[config.mk]
export PLATFORM = ihp-sg13g2
export DESIGN_NAME = if_stage
export DESIGN_NICKNAME = d
export VERILOG_FILES = /design/src/rtl/mips_pkg.sv /design/src/rtl/pc_reg.sv /design/src/rtl/if_stage.sv
export SDC_FILE = /design/constraint.sdc
export NUM_CORES = 1
export LEC_CHECK = 0
export ABC_AREA = 1
export BUFFER_PORTS_ARGS = -buffer_cell sg13g2_buf_2
export CORE_MARGIN = 22
export CORE_UTILIZATION = 51
export DETAILED_ROUTE_END_ITERATION = 8
export PLACE_DENSITY = 0.86
export SYNTH_ARGS = -nofsm -noshare
export SYNTH_HDL_FRONTEND = slang
export SYNTH_SLANG_ARGS = --single-unit
[constraint.sdc]
create_clock -name clk -period 2.16 [get_ports clk]
set_input_delay 0.324 -clock clk [delete_from_list [all_inputs] [get_ports clk]]
set_output_delay 0.324 -clock clk [all_outputs]
set_load 0.005 [all_outputs]
[src/rtl/mips_pkg.sv]
// Shared constants, FSM state and IF/ID record for the MIPS fetch stage.
package mips_pkg;

   localparam logic [31:0] RESET_PC  = 32'h0000_3000;
   localparam logic [31:0] IM_BASE   = 32'h0000_3000;
   localparam int unsigned IM_WORDS  = 4096;
   localparam logic [31:0] NOP_INSTR = 32'h0000_0000;
   localparam logic [31:0] IM_LIMIT  = IM_BASE + 32'(IM_WORDS * 32'd4);

   typedef enum logic [0:0] {
      BOOT = 1'b0,
      RUN  = 1'b1
   } if_state_t;

   typedef struct packed {
      logic [31:0] instr;
      logic [31:0] pc;
      logic [31:0] pc8;
      logic        valid;
      logic        exc_adel;
   } if_id_t;

   // Misaligned or outside [IM_BASE, IM_LIMIT) raises an address error.
   function automatic logic fetch_illegal(input logic [31:0] addr);
      return (addr[1:0] != 2'b00) || (addr < IM_BASE) || (addr >= IM_LIMIT);
   endfunction

endpackage

[src/rtl/pc_reg.sv]
// Architectural PC register: reset load, hold (stall or BOOT), pc+4 adder.
module pc_reg
   import mips_pkg::*;
#(
   parameter logic [31:0] RST_VAL = RESET_PC
) (
   input  logic        clk,
   input  logic        reset_n,
   input  logic        hold,
   input  logic [31:0] next_pc,
   output logic [31:0] pc,
   output logic [31:0] pc4
);

   logic [31:0] pc_q;

   // PC flop; reset wins over hold.
   always_ff @(posedge clk) begin
      if (!reset_n) begin
         pc_q <= RST_VAL;
      end else if (!hold) begin
         pc_q <= next_pc;
      end else begin
         pc_q <= pc_q;
      end
   end

   assign pc  = pc_q;
   assign pc4 = pc_q + 32'd4;

endmodule

[src/rtl/if_stage.sv]
// MIPS instruction-fetch stage: PC, IF/ID register, boot FSM, fetch counter.
// Optional fetch address checking is enabled by defining IF_STAGE_ADDR_CHECK_EN.
module if_stage
   import mips_pkg::*;
(
   input  logic        clk,
   input  logic        reset_n,
   input  logic        stall,
   input  logic        flush,
   input  logic [31:0] next_pc,
   input  logic [31:0] instr_in,
   output logic [31:0] im_addr,
   output logic [31:0] pc,
   output logic [31:0] pc4,
   output logic [31:0] id_instr,
   output logic [31:0] id_pc,
   output logic [31:0] id_pc8,
   output logic        id_valid,
   output logic        id_exc_adel,
   output logic [31:0] fetch_count
);

   if_state_t   state, state_next;
   logic        capture, bubble, hold;
   if_id_t      ifid, ifid_next;
   logic [31:0] pc_cur, fcount;

   // BOOT holds the PC for one cycle so the IM output settles.
   assign hold = stall || (state == BOOT);

   pc_reg #(.RST_VAL(RESET_PC)) u_pc_reg (
      .clk     (clk),
      .reset_n (reset_n),
      .hold    (hold),
      .next_pc (next_pc),
      .pc      (pc_cur),
      .pc4     (pc4)
   );

   // FSM state register.
   always_ff @(posedge clk) begin
      if (!reset_n) begin
         state <= BOOT;
      end else begin
         state <= state_next;
      end
   end

   // Next state and edge action; stall beats flush.
   always_comb begin
      state_next = state;
      capture    = 1'b0;
      bubble     = 1'b0;
      case (state)
         BOOT: state_next = RUN;
         RUN: begin
            if (stall) begin
               capture = 1'b0;
            end else if (flush) begin
               bubble = 1'b1;
            end else begin
               capture = 1'b1;
            end
         end
         default: state_next = BOOT;
      endcase
   end

   // IF/ID next value; a bubble keeps the old pc/pc8.
   always_comb begin
      ifid_next = ifid;
      if (bubble) begin
         ifid_next.instr    = NOP_INSTR;
         ifid_next.valid    = 1'b0;
         ifid_next.exc_adel = 1'b0;
      end else if (capture) begin
         ifid_next.pc    = pc_cur;
         ifid_next.pc8   = pc_cur + 32'd8;
         ifid_next.valid = 1'b1;
`ifdef IF_STAGE_ADDR_CHECK_EN
         if (fetch_illegal(pc_cur)) begin
            ifid_next.instr    = NOP_INSTR;
            ifid_next.exc_adel = 1'b1;
         end else begin
            ifid_next.instr    = instr_in;
            ifid_next.exc_adel = 1'b0;
         end
`else
         ifid_next.instr    = instr_in;
         ifid_next.exc_adel = 1'b0;
`endif
      end else begin
         ifid_next = ifid;
      end
   end

   // IF/ID register and fetch counter.
   always_ff @(posedge clk) begin
      if (!reset_n) begin
         ifid   <= '{instr: NOP_INSTR, pc: 32'h0, pc8: 32'h0, valid: 1'b0, exc_adel: 1'b0};
         fcount <= 32'd0;
      end else begin
         ifid   <= ifid_next;
         fcount <= capture ? fcount + 32'd1 : fcount;
      end
   end

   assign im_addr     = pc_cur;
   assign pc          = pc_cur;
   assign id_instr    = ifid.instr;
   assign id_pc       = ifid.pc;
   assign id_pc8      = ifid.pc8;
   assign id_valid    = ifid.valid;
   assign id_exc_adel = ifid.exc_adel;
   assign fetch_count = fcount;

endmodule

======== Yosys cells after proc, flatten, opt, wreduce, memory -nomap -nowiden ========
Index checks and enable logic that the tools add are counted.
cells by class
  add/subtract/negate cells ............... 3
  mux-type cells .......................... 7
  bitwise operators ....................... 3
  reductions and logical operators ........ 3
operator list
  kind                                           number
  adder 32 x 1 -> 32 bit, second input constant  1
  adder 32 x 3 -> 32 bit, second input constant  1
  adder 32 x 4 -> 32 bit, second input constant  1
  2-to-1 mux 1 bit                               7
  inverter 1 bit                                 3
  AND reduction 2 bit                            1
  OR reduction 2 bit                             1
  logical OR 1 bit                               1
storage, ports and cells
  bits in registers ....................... 162
  input bits .............................. 68
  output and inout bits ................... 226
  logic and storage cells ................. 23

======== Depth between registers and ports, before layout ========
Gate-level depths: netlist (run 1).
  depth in word-level cells ............... 5
  depth in mapped cells ................... 12
  gate-level depth less buffers ........... 12

======== Hierarchy ========
Synthesis (run 1) repeated with hierarchy kept, for this count alone.
unflattened totals
  cells, all modules ...................... 881
  area, all modules ....................... 13918.2 µm²
by module, submodules not included
  module    instances  cells each  area an instance (µm²)  seq. area each (µm²)
  if_stage  1          673         10784.8                 6221.6
  pc_reg    1          208         3133.4                  1567.6

======== Worst setup path after synthesis (run 1) ========
OpenSTA, ideal clock, no wires.
  kind .................................... register to output
  start point ............................. register u_pc_reg.pc_q[3], in the netlist u_pc_reg.pc[3]
  end point ............................... output port pc4[31]
  arrival time ............................ 1.535 ns
  data required time ...................... 1.836 ns
  setup slack ............................. 0.301 ns
  stages on the path, launching flop included .. 13
  path buffers ............................ 1
  cells stage by stage .................... dfrbpq_1 > nand2_2 > nor2_2 > nand4_1 > nor2_1 > nand2_1 > nor2_2 > inv_2 > nor2_1 > and2_1 > buf_1 > nand3_1 > xnor2_1
between the ends
  word-level cells in the longest chain between the ends .. 1
RTL lines
  element                 line            RTL
  start, declared         pc_reg.sv:15    logic [31:0] pc_q;
  start signal, assigned  pc_reg.sv:22    pc_q <= next_pc;
  start signal, assigned  pc_reg.sv:24    pc_q <= pc_q;
  adder 32 x 3 -> 32 bit  pc_reg.sv:29    assign pc4 = pc_q + 32'd4;
  end, declared           if_stage.sv:14  output logic [31:0] pc4,
No other way between the ends.

======== Worst setup path in the final report (run 1) ========
  start point ............................. register u_pc_reg.pc_q[4], in the netlist u_pc_reg.pc[4]
  end point ............................... output port pc4[25]
Same word-level chain as after synthesis.

==> results of run 1 <==
==> cell usage in the layout, fill, tap and decap left out, types with 7 or more instances in the layout <==
cell type / n
nand3_1: 12
dfrbpq_1: 155
nor2_2: 7
inv_1: 66
nor2b_1: 9
xnor2_1: 32
buf_2: 303
nand2_2: 9
buf_1: 105
nand4_1: 7
nand2_1: 107
nor2_1: 67
tiehi: 159
nor3_2: 10
a21oi_1: 135
nor3_1: 33
buf_8: 35
o21ai_1: 92
buf_16: 16
==> routing by layer <==
metal	wire length [um]	vias up	GRT usage, %
Metal1	-	3836	-
Metal2	21300	3434	30.2
Metal3	16200	238	17.0
Metal4	1430	0	0.458
Metal5	0	-	0
==> what timing repair did <==
item	CTS	global route
setup buffers	22	16
gates cloned	0	0
gates resized for setup	17	27
hold endpoints to repair	0	0
setup endpoints to repair	16	18
pin swaps	7	9
==> cell usage after synthesis (all sizes together) (4+ instances only) <==
master,n
nor2b,9
nand2,116
buf,92
inv,67
nand4,7
nand2b,4
nand3,12
o21ai,92
and2,6
xnor2,32
dfrbpq,159
nor2,74
a21oi,139
nor3,43
==> cells by family after synthesis <==
group	count (synthesis)	synth area share, %
AO/OA/AOI/OAI	233	15.5
flip-flops	159	56.9
XOR/XNOR	33	3.50
buffers and inverters	159	7.56
other	2	0.106
AND/OR/NAND/NOR	278	16.4
==> area by class of cell <==
cell class / instances / share of cell area, %
clock inverters: 1 / 0.0281
inverters: 67 / 1.94
multi-input cells: 544 / 25.7
flip-flops and latches: 159 / 40.2
repair buffers: 410 / 18.4
clock buffers: 49 / 7.76
tie cells: 160 / 5.99
==> path summary, 6_finish.rpt <==
kind                 end  depth (start not counted)
max              pc4[25]                         13
min          id_instr[9]                          3
max reg2reg   id_pc8[30]                         21
min reg2reg    id_pc[16]                          2
==> metrics by stage <==
step,instances,area [um^2]
CTS,1377,19200
detailed placement,1305,17400
global placement,1304,17400
finish,1390,19400
global route,1390,19400
floorplan,1022,14800
==> worst reg2reg max path, stage delays in order, from the launching register on <==
cell	delay [ps]
dfrbpq_2	200
nand2_2	60
nor2_2	60
nand4_1	130
nor2_2	110
nand2_2	90
nor2_2	120
nand2_2	110
nor2_2	70
and2_2	120
nand2b_1	70
xnor2_1	130
buf_1	90
buf_2	70
buf_1	60
buf_1	70
buf_1	70
buf_1	70
buf_2	70
buf_2	70
buf_2	70
a21oi_2	60
==> power groups by stage <==
stage	combinational, uW	clock [uW]	sequential, uW
after detailed placement	498	0	4210
final	532	3190	4180
after CTS	510	3200	4180
after global placement	487	0	4210
after global routing	581	3350	4190
after floorplan	226	0	4190
==> metrics.yaml, run 1 <==
status: "finished, violations left"
violations: "max-fanout violations, negative setup slack"
drive_gt1_share_pct: 28.3
hp-start: "instr_in[9]"
clock_latency_ps: 380
num_vias: 7508
crit_fanout: 4
swShare_pct: 17.4
routabilityCongestion: 0.574
diodes: 0
cts_tree: "done"
cts.sinks: 159
holdBufCountCts: 0
grt_overflow: 0
max_freq_mhz: 452
arrival_ps: 1890
synthCells: 864
crit_path_start_kind: "register"
drv_fanout: 1
comb_power_share_pct: 6.7
r2r-start: "u_pc_reg.pc[4]"
clkPwrFrac_pct: 40.3
drt-initial-drc-count: 409
power_uw: 7900
final_util_pct: 72.8
netlist_top_cells_area: "dfrbpq_1 57%, a21oi_1 9.2%, o21ai_1 6.1%, nand2_1 6.0%, buf_1 4.9%"
intPower_uw: 6530
n_fill_cell: 1186
wirelength_um: 38900
regArea_mm2: 0.00780
rsz0062_at_grt: "yes"
hold_violations: 0
leakage_uw: 0.592
cts_buffers: 49
endpoint_kind: "output pin"
grt_max_degree: 17
drc_errors: 0
port_buffers: 292
grt_pass1_wl_um: 54800
groute.usage.overall_pct: 11.5
setup_violations: 2
power_density_mw_per_mm2: 408
drv_slew: 0
area_growth_pct: 41.6
antenna_left: 0
cp_top_family: "simple AND/OR/NAND/NOR gates"
synth_top_area_share_pct: 56.9
cp_cell_sequence: "nand2_2, nor2_2, nand4_1, nor2_2, nand2_2, nor2_2, nand2_2, nor2_2, nand2_2, nor3_2, xnor2_1, a21oi_1, buf_2"
htree_levels: 5
slowest_stage: "dfrbpq_2"
synth.largest_area_cell: "dfrbpq_1"
netlist_area_mm2: 0.0137
ys_seq_area_share_pct: 56.9
clk_pin_slew_ps: 30
num-nets-final: 1459
hold_ws_ps: 127
drv_cap: 0
layout_min_cycle_time_ps: 2210
tightestPinTransition_ps: 379
die_area_mm2: 0.0432
postSynthAreaPerCell_um2: 15.8
n_tap_cell: 0
cpPeakStageDelay_ps: 200
setup_ws_ps: -53.7
root_buffer: "buf_8"
wire_per_inst_um: 28.0
ys_seq_elements: 159
synth_warnings: 1
cp.buffers_inverters: 1
num_rows: 43
ys_dominant_reg_cell: "dfrbpq_1"
grt_pass1_vias: 7303
skew_ps: 14.0
multiInputGateArea_mm2: 0.00498
dieWidth_um: 208
synth.distinct_cells: 26
seqPwrFrac_pct: 52.9
vias_per_cell: 5.40
finalCritPeriodShare_pct: 102
path_class: "reg2out"
tns_ps: -95.4
antenna_found_initial: 0
dr.pass1.iters: 4
cts_buffer_depth: 3
initial_utilization_pct: 51.4
crit_start: "u_pc_reg.pc[4]"
slew_headroom_pct: 84.9
switchingPower_uw: 1370
crit_required_ps: 1840
irDropWorstVdd_v: 0.00465
hpwl_um: 30400
fp.coreArea_mm2: 0.0266
pre_cts_slack_ps: 145
io_pins: 294
hold_class: "in2reg"
regToRegSetupSlack_ps: 60
die-height_um: 208
No activity file was read; power rests on OpenSTA's default activity.
==> inputs of run 2 (changes only) <==
--- a/config.mk
+++ b/config.mk
@@ -11,6 +11,7 @@
 export CORE_UTILIZATION = 51
 export DETAILED_ROUTE_END_ITERATION = 8
 export PLACE_DENSITY = 0.86
+export SKIP_LAST_GASP = 1
 export SYNTH_ARGS = -nofsm -noshare
 export SYNTH_HDL_FRONTEND = slang
 export SYNTH_SLANG_ARGS = --single-unit
==> metrics.yaml, run 2 (synthesis results as in run 1) <==
wl_metal3_um: 16000  # was 16,200 um
wl_metal2_um: 20800  # was 21,300 um
min_to: "id_instr[9]"  # unchanged
area_growth_pct: 41.5  # was 41.6%
setup_ws_ps: -29.2  # was -53.7 ps
cts.sinks: 159  # unchanged
rsz0062_at_grt: "yes"  # unchanged
mostFrequentLayoutCells: "299 x buf_2, 159 x tiehi, 154 x dfrbpq_1, 137 x a21oi_1, 113 x buf_1"  # was 303 x buf_2, 159 x tiehi, 155 x dfrbpq_1, 135 x a21oi_1, 107 x nand2_1
max_freq_mhz: 457  # was 452 MHz
vias_per_cell: 5.41  # was 5.40
fp.coreArea_mm2: 0.0266  # unchanged
irDropWorstVdd_v: 0.00465  # about the same
io_pins: 294  # unchanged
dr.pass1.iters: 5  # was 4
hp-start: "instr_in[9]"  # unchanged
die_area_mm2: 0.0432  # unchanged
num_vias: 7540  # was 7,508
clk_pin_slew_ps: 30  # about the same
drc_errors: 0  # unchanged
setup_violations: 6  # was 2
initial_utilization_pct: 51.4  # unchanged
drv_fanout: 1  # unchanged
leakage_uw: 0.592  # about the same
crit_path_start_kind: "register"  # unchanged
root_buffer: "buf_8"  # unchanged
drive_gt1_share_pct: 27.6  # was 28.3%
layout_min_cycle_time_ps: 2190  # was 2210 ps
slowest_stage: "dfrbpq_2"  # unchanged
port_buffers: 292  # unchanged
num-nets-final: 1463  # was 1,459
cts_buffer_depth: 3  # unchanged
status: "finished, violations left"  # unchanged
routabilityCongestion: 0.574  # unchanged
clock_latency_ps: 370  # was 380 ps
skew_ps: 7.85  # was 14.0 ps
cp.buffers_inverters: 2  # was 1
cts_tree: "done"  # unchanged
metal4WireLength_um: 1610  # was 1430 um
crit_fanout: 4  # unchanged
wire_per_inst_um: 27.6  # was 28.0 um
drv_cap: 0  # unchanged
multiInputGateArea_mm2: 0.00495  # was 0.00498 mm^2
wirelength_um: 38500  # was 38,900 um
regArea_mm2: 0.00780  # about the same
arrival_ps: 1870  # was 1890 ps
hold_violations: 0  # unchanged
grt_max_degree: 17  # unchanged
regToRegSetupSlack_ps: 30  # was 60 ps
violations: "max-fanout violations, negative setup slack"  # unchanged
diodes: 0  # unchanged
grt_overflow: 0  # unchanged
n_fill_cell: 1184  # was 1,186
cts_buffers: 49  # unchanged
grt_pass1_wl_um: 54800  # about the same
slew_headroom_pct: 84.9  # about the same
pre_cts_slack_ps: 145  # unchanged
hold_class: "in2reg"  # unchanged
die-height_um: 208  # unchanged
path_class: "reg2out"  # unchanged
dieWidth_um: 208  # unchanged
drv_slew: 0  # unchanged
finalCritPeriodShare_pct: 101  # was 102%
cp_cell_sequence: "nand2_2, nor2_2, nand4_1, nor2_2, nand2_2, nor2_2, nand2_2, buf_2, nor2_2, nand2_2, nor3_2, xnor2_1, a21oi_1, buf_2"  # was nand2_2, nor2_2, nand4_1, nor2_2, nand2_2, nor2_2, nand2_2, nor2_2, nand2_2, nor3_2, xnor2_1, a21oi_1, buf_2
cp_top_family: "simple AND/OR/NAND/NOR gates"  # unchanged
hpwl_um: 30400  # unchanged
mostFrequentLayoutCell: "buf_2"  # unchanged
r2r-start: "u_pc_reg.pc[3]"  # was u_pc_reg.pc[4]
n_tap_cell: 0  # unchanged
min_path_cells: 3  # unchanged
reg2reg_depth: 22  # was 21
antenna_found_initial: 0  # unchanged
antenna_left: 0  # unchanged
num_rows: 43  # unchanged
cpPeakStageDelay_ps: 190  # was 200 ps
htree_levels: 5  # unchanged
crit_required_ps: 1840  # about the same
grt_pass1_vias: 7302  # was 7,303
endpoint_kind: "output pin"  # unchanged
tightestPinTransition_ps: 378  # was 379 ps
power_density_mw_per_mm2: 407  # was 408 mW/mm^2
r2r_end: "id_pc8[30]"  # unchanged
power_uw: 7890  # was 7900 uW
drt-initial-drc-count: 433  # was 409
groute.usage.overall_pct: 11.5  # about the same
run 2: changes by cell type in the layout (fill, tap and decap cells not counted), moves of 2 or more:
cell	previous run	this run
buf_2	303	299
a21oi_1	135	137
nor3_2	10	8
nor3_1	33	35
a21oi_2	4	2
buf_1	105	113
run 2: worst max-delay path by stage:
stage,from,end,slack [ps],depth (start not counted)
6_report,u_pc_reg.pc[3],pc4[25],-30,14
5_1_grt,u_pc_reg.pc[3],pc4[25],-210,14
4_1_cts,u_pc_reg.pc[4],pc4[30],-10,13
3_5_place_dp,u_pc_reg.pc[5],pc4[25],150,13
3_3_place_gp,flush,fetch_count[30],200,11
2_1_floorplan,u_pc_reg.pc[3],pc4[31],300,12
run 2: power breakdown:
part / switching, uW / internal (uW) / total, uW
combinational: 311 / 214 / 526
sequential: 64.1 / 4120 / 4180
clock: 984 / 2200 / 3180
total: 1360 / 6530 / 7890
run 2: final cells by class:
| type | instances | share of cell area, % |
|---|---|---|
| clock buffers | 49 | 7.76 |
| multi-input cells | 544 | 25.5 |
| clock inverters | 1 | 0.0281 |
| repair buffers | 414 | 18.5 |
| inverters | 67 | 1.95 |
| flip-flops and latches | 159 | 40.3 |
| tie cells | 160 | 5.99 |
run 2: routing by layer:
metal | part of all wire [%] | global-route usage [%] | vias to the layer above
Metal1 | - | - | 3841
Metal5 | 0.11 | 0 | -
Metal3 | 42 | 17.0 | 251
Metal4 | 4.2 | 0.458 | 9
Metal2 | 54 | 30.2 | 3439
run 2: stage by stage:
stage / TNS, ps / area [um^2] / util [%] / instances / hold slack [ps]
2_1_floorplan: 0 / 14800 / - / 1022 / 273
3_3_place_gp: 0 / 17400 / 65.5 / 1304 / 278
3_5_place_dp: 0 / 17400 / 65.5 / 1305 / 282
4_1_cts: -27.8 / 19200 / 72.1 / 1377 / 104
5_1_grt: -2390 / 19400 / 72.8 / 1394 / 103
6_report: -92.6 / 19400 / 72.8 / 1394 / 129
run 2: what timing repair did:
action                                  4_1_cts  5_1_grt
pin swaps                                     7       11
endpoints found under the setup margin       16       18
gates resized for setup                      17       20
setup buffers                                22       20
hold buffers                                  0        0
run 2: tightest hold or removal path, cell delays in order:
cell	delay, ps
buf_2	60
nand2_1	30
a21oi_1	50
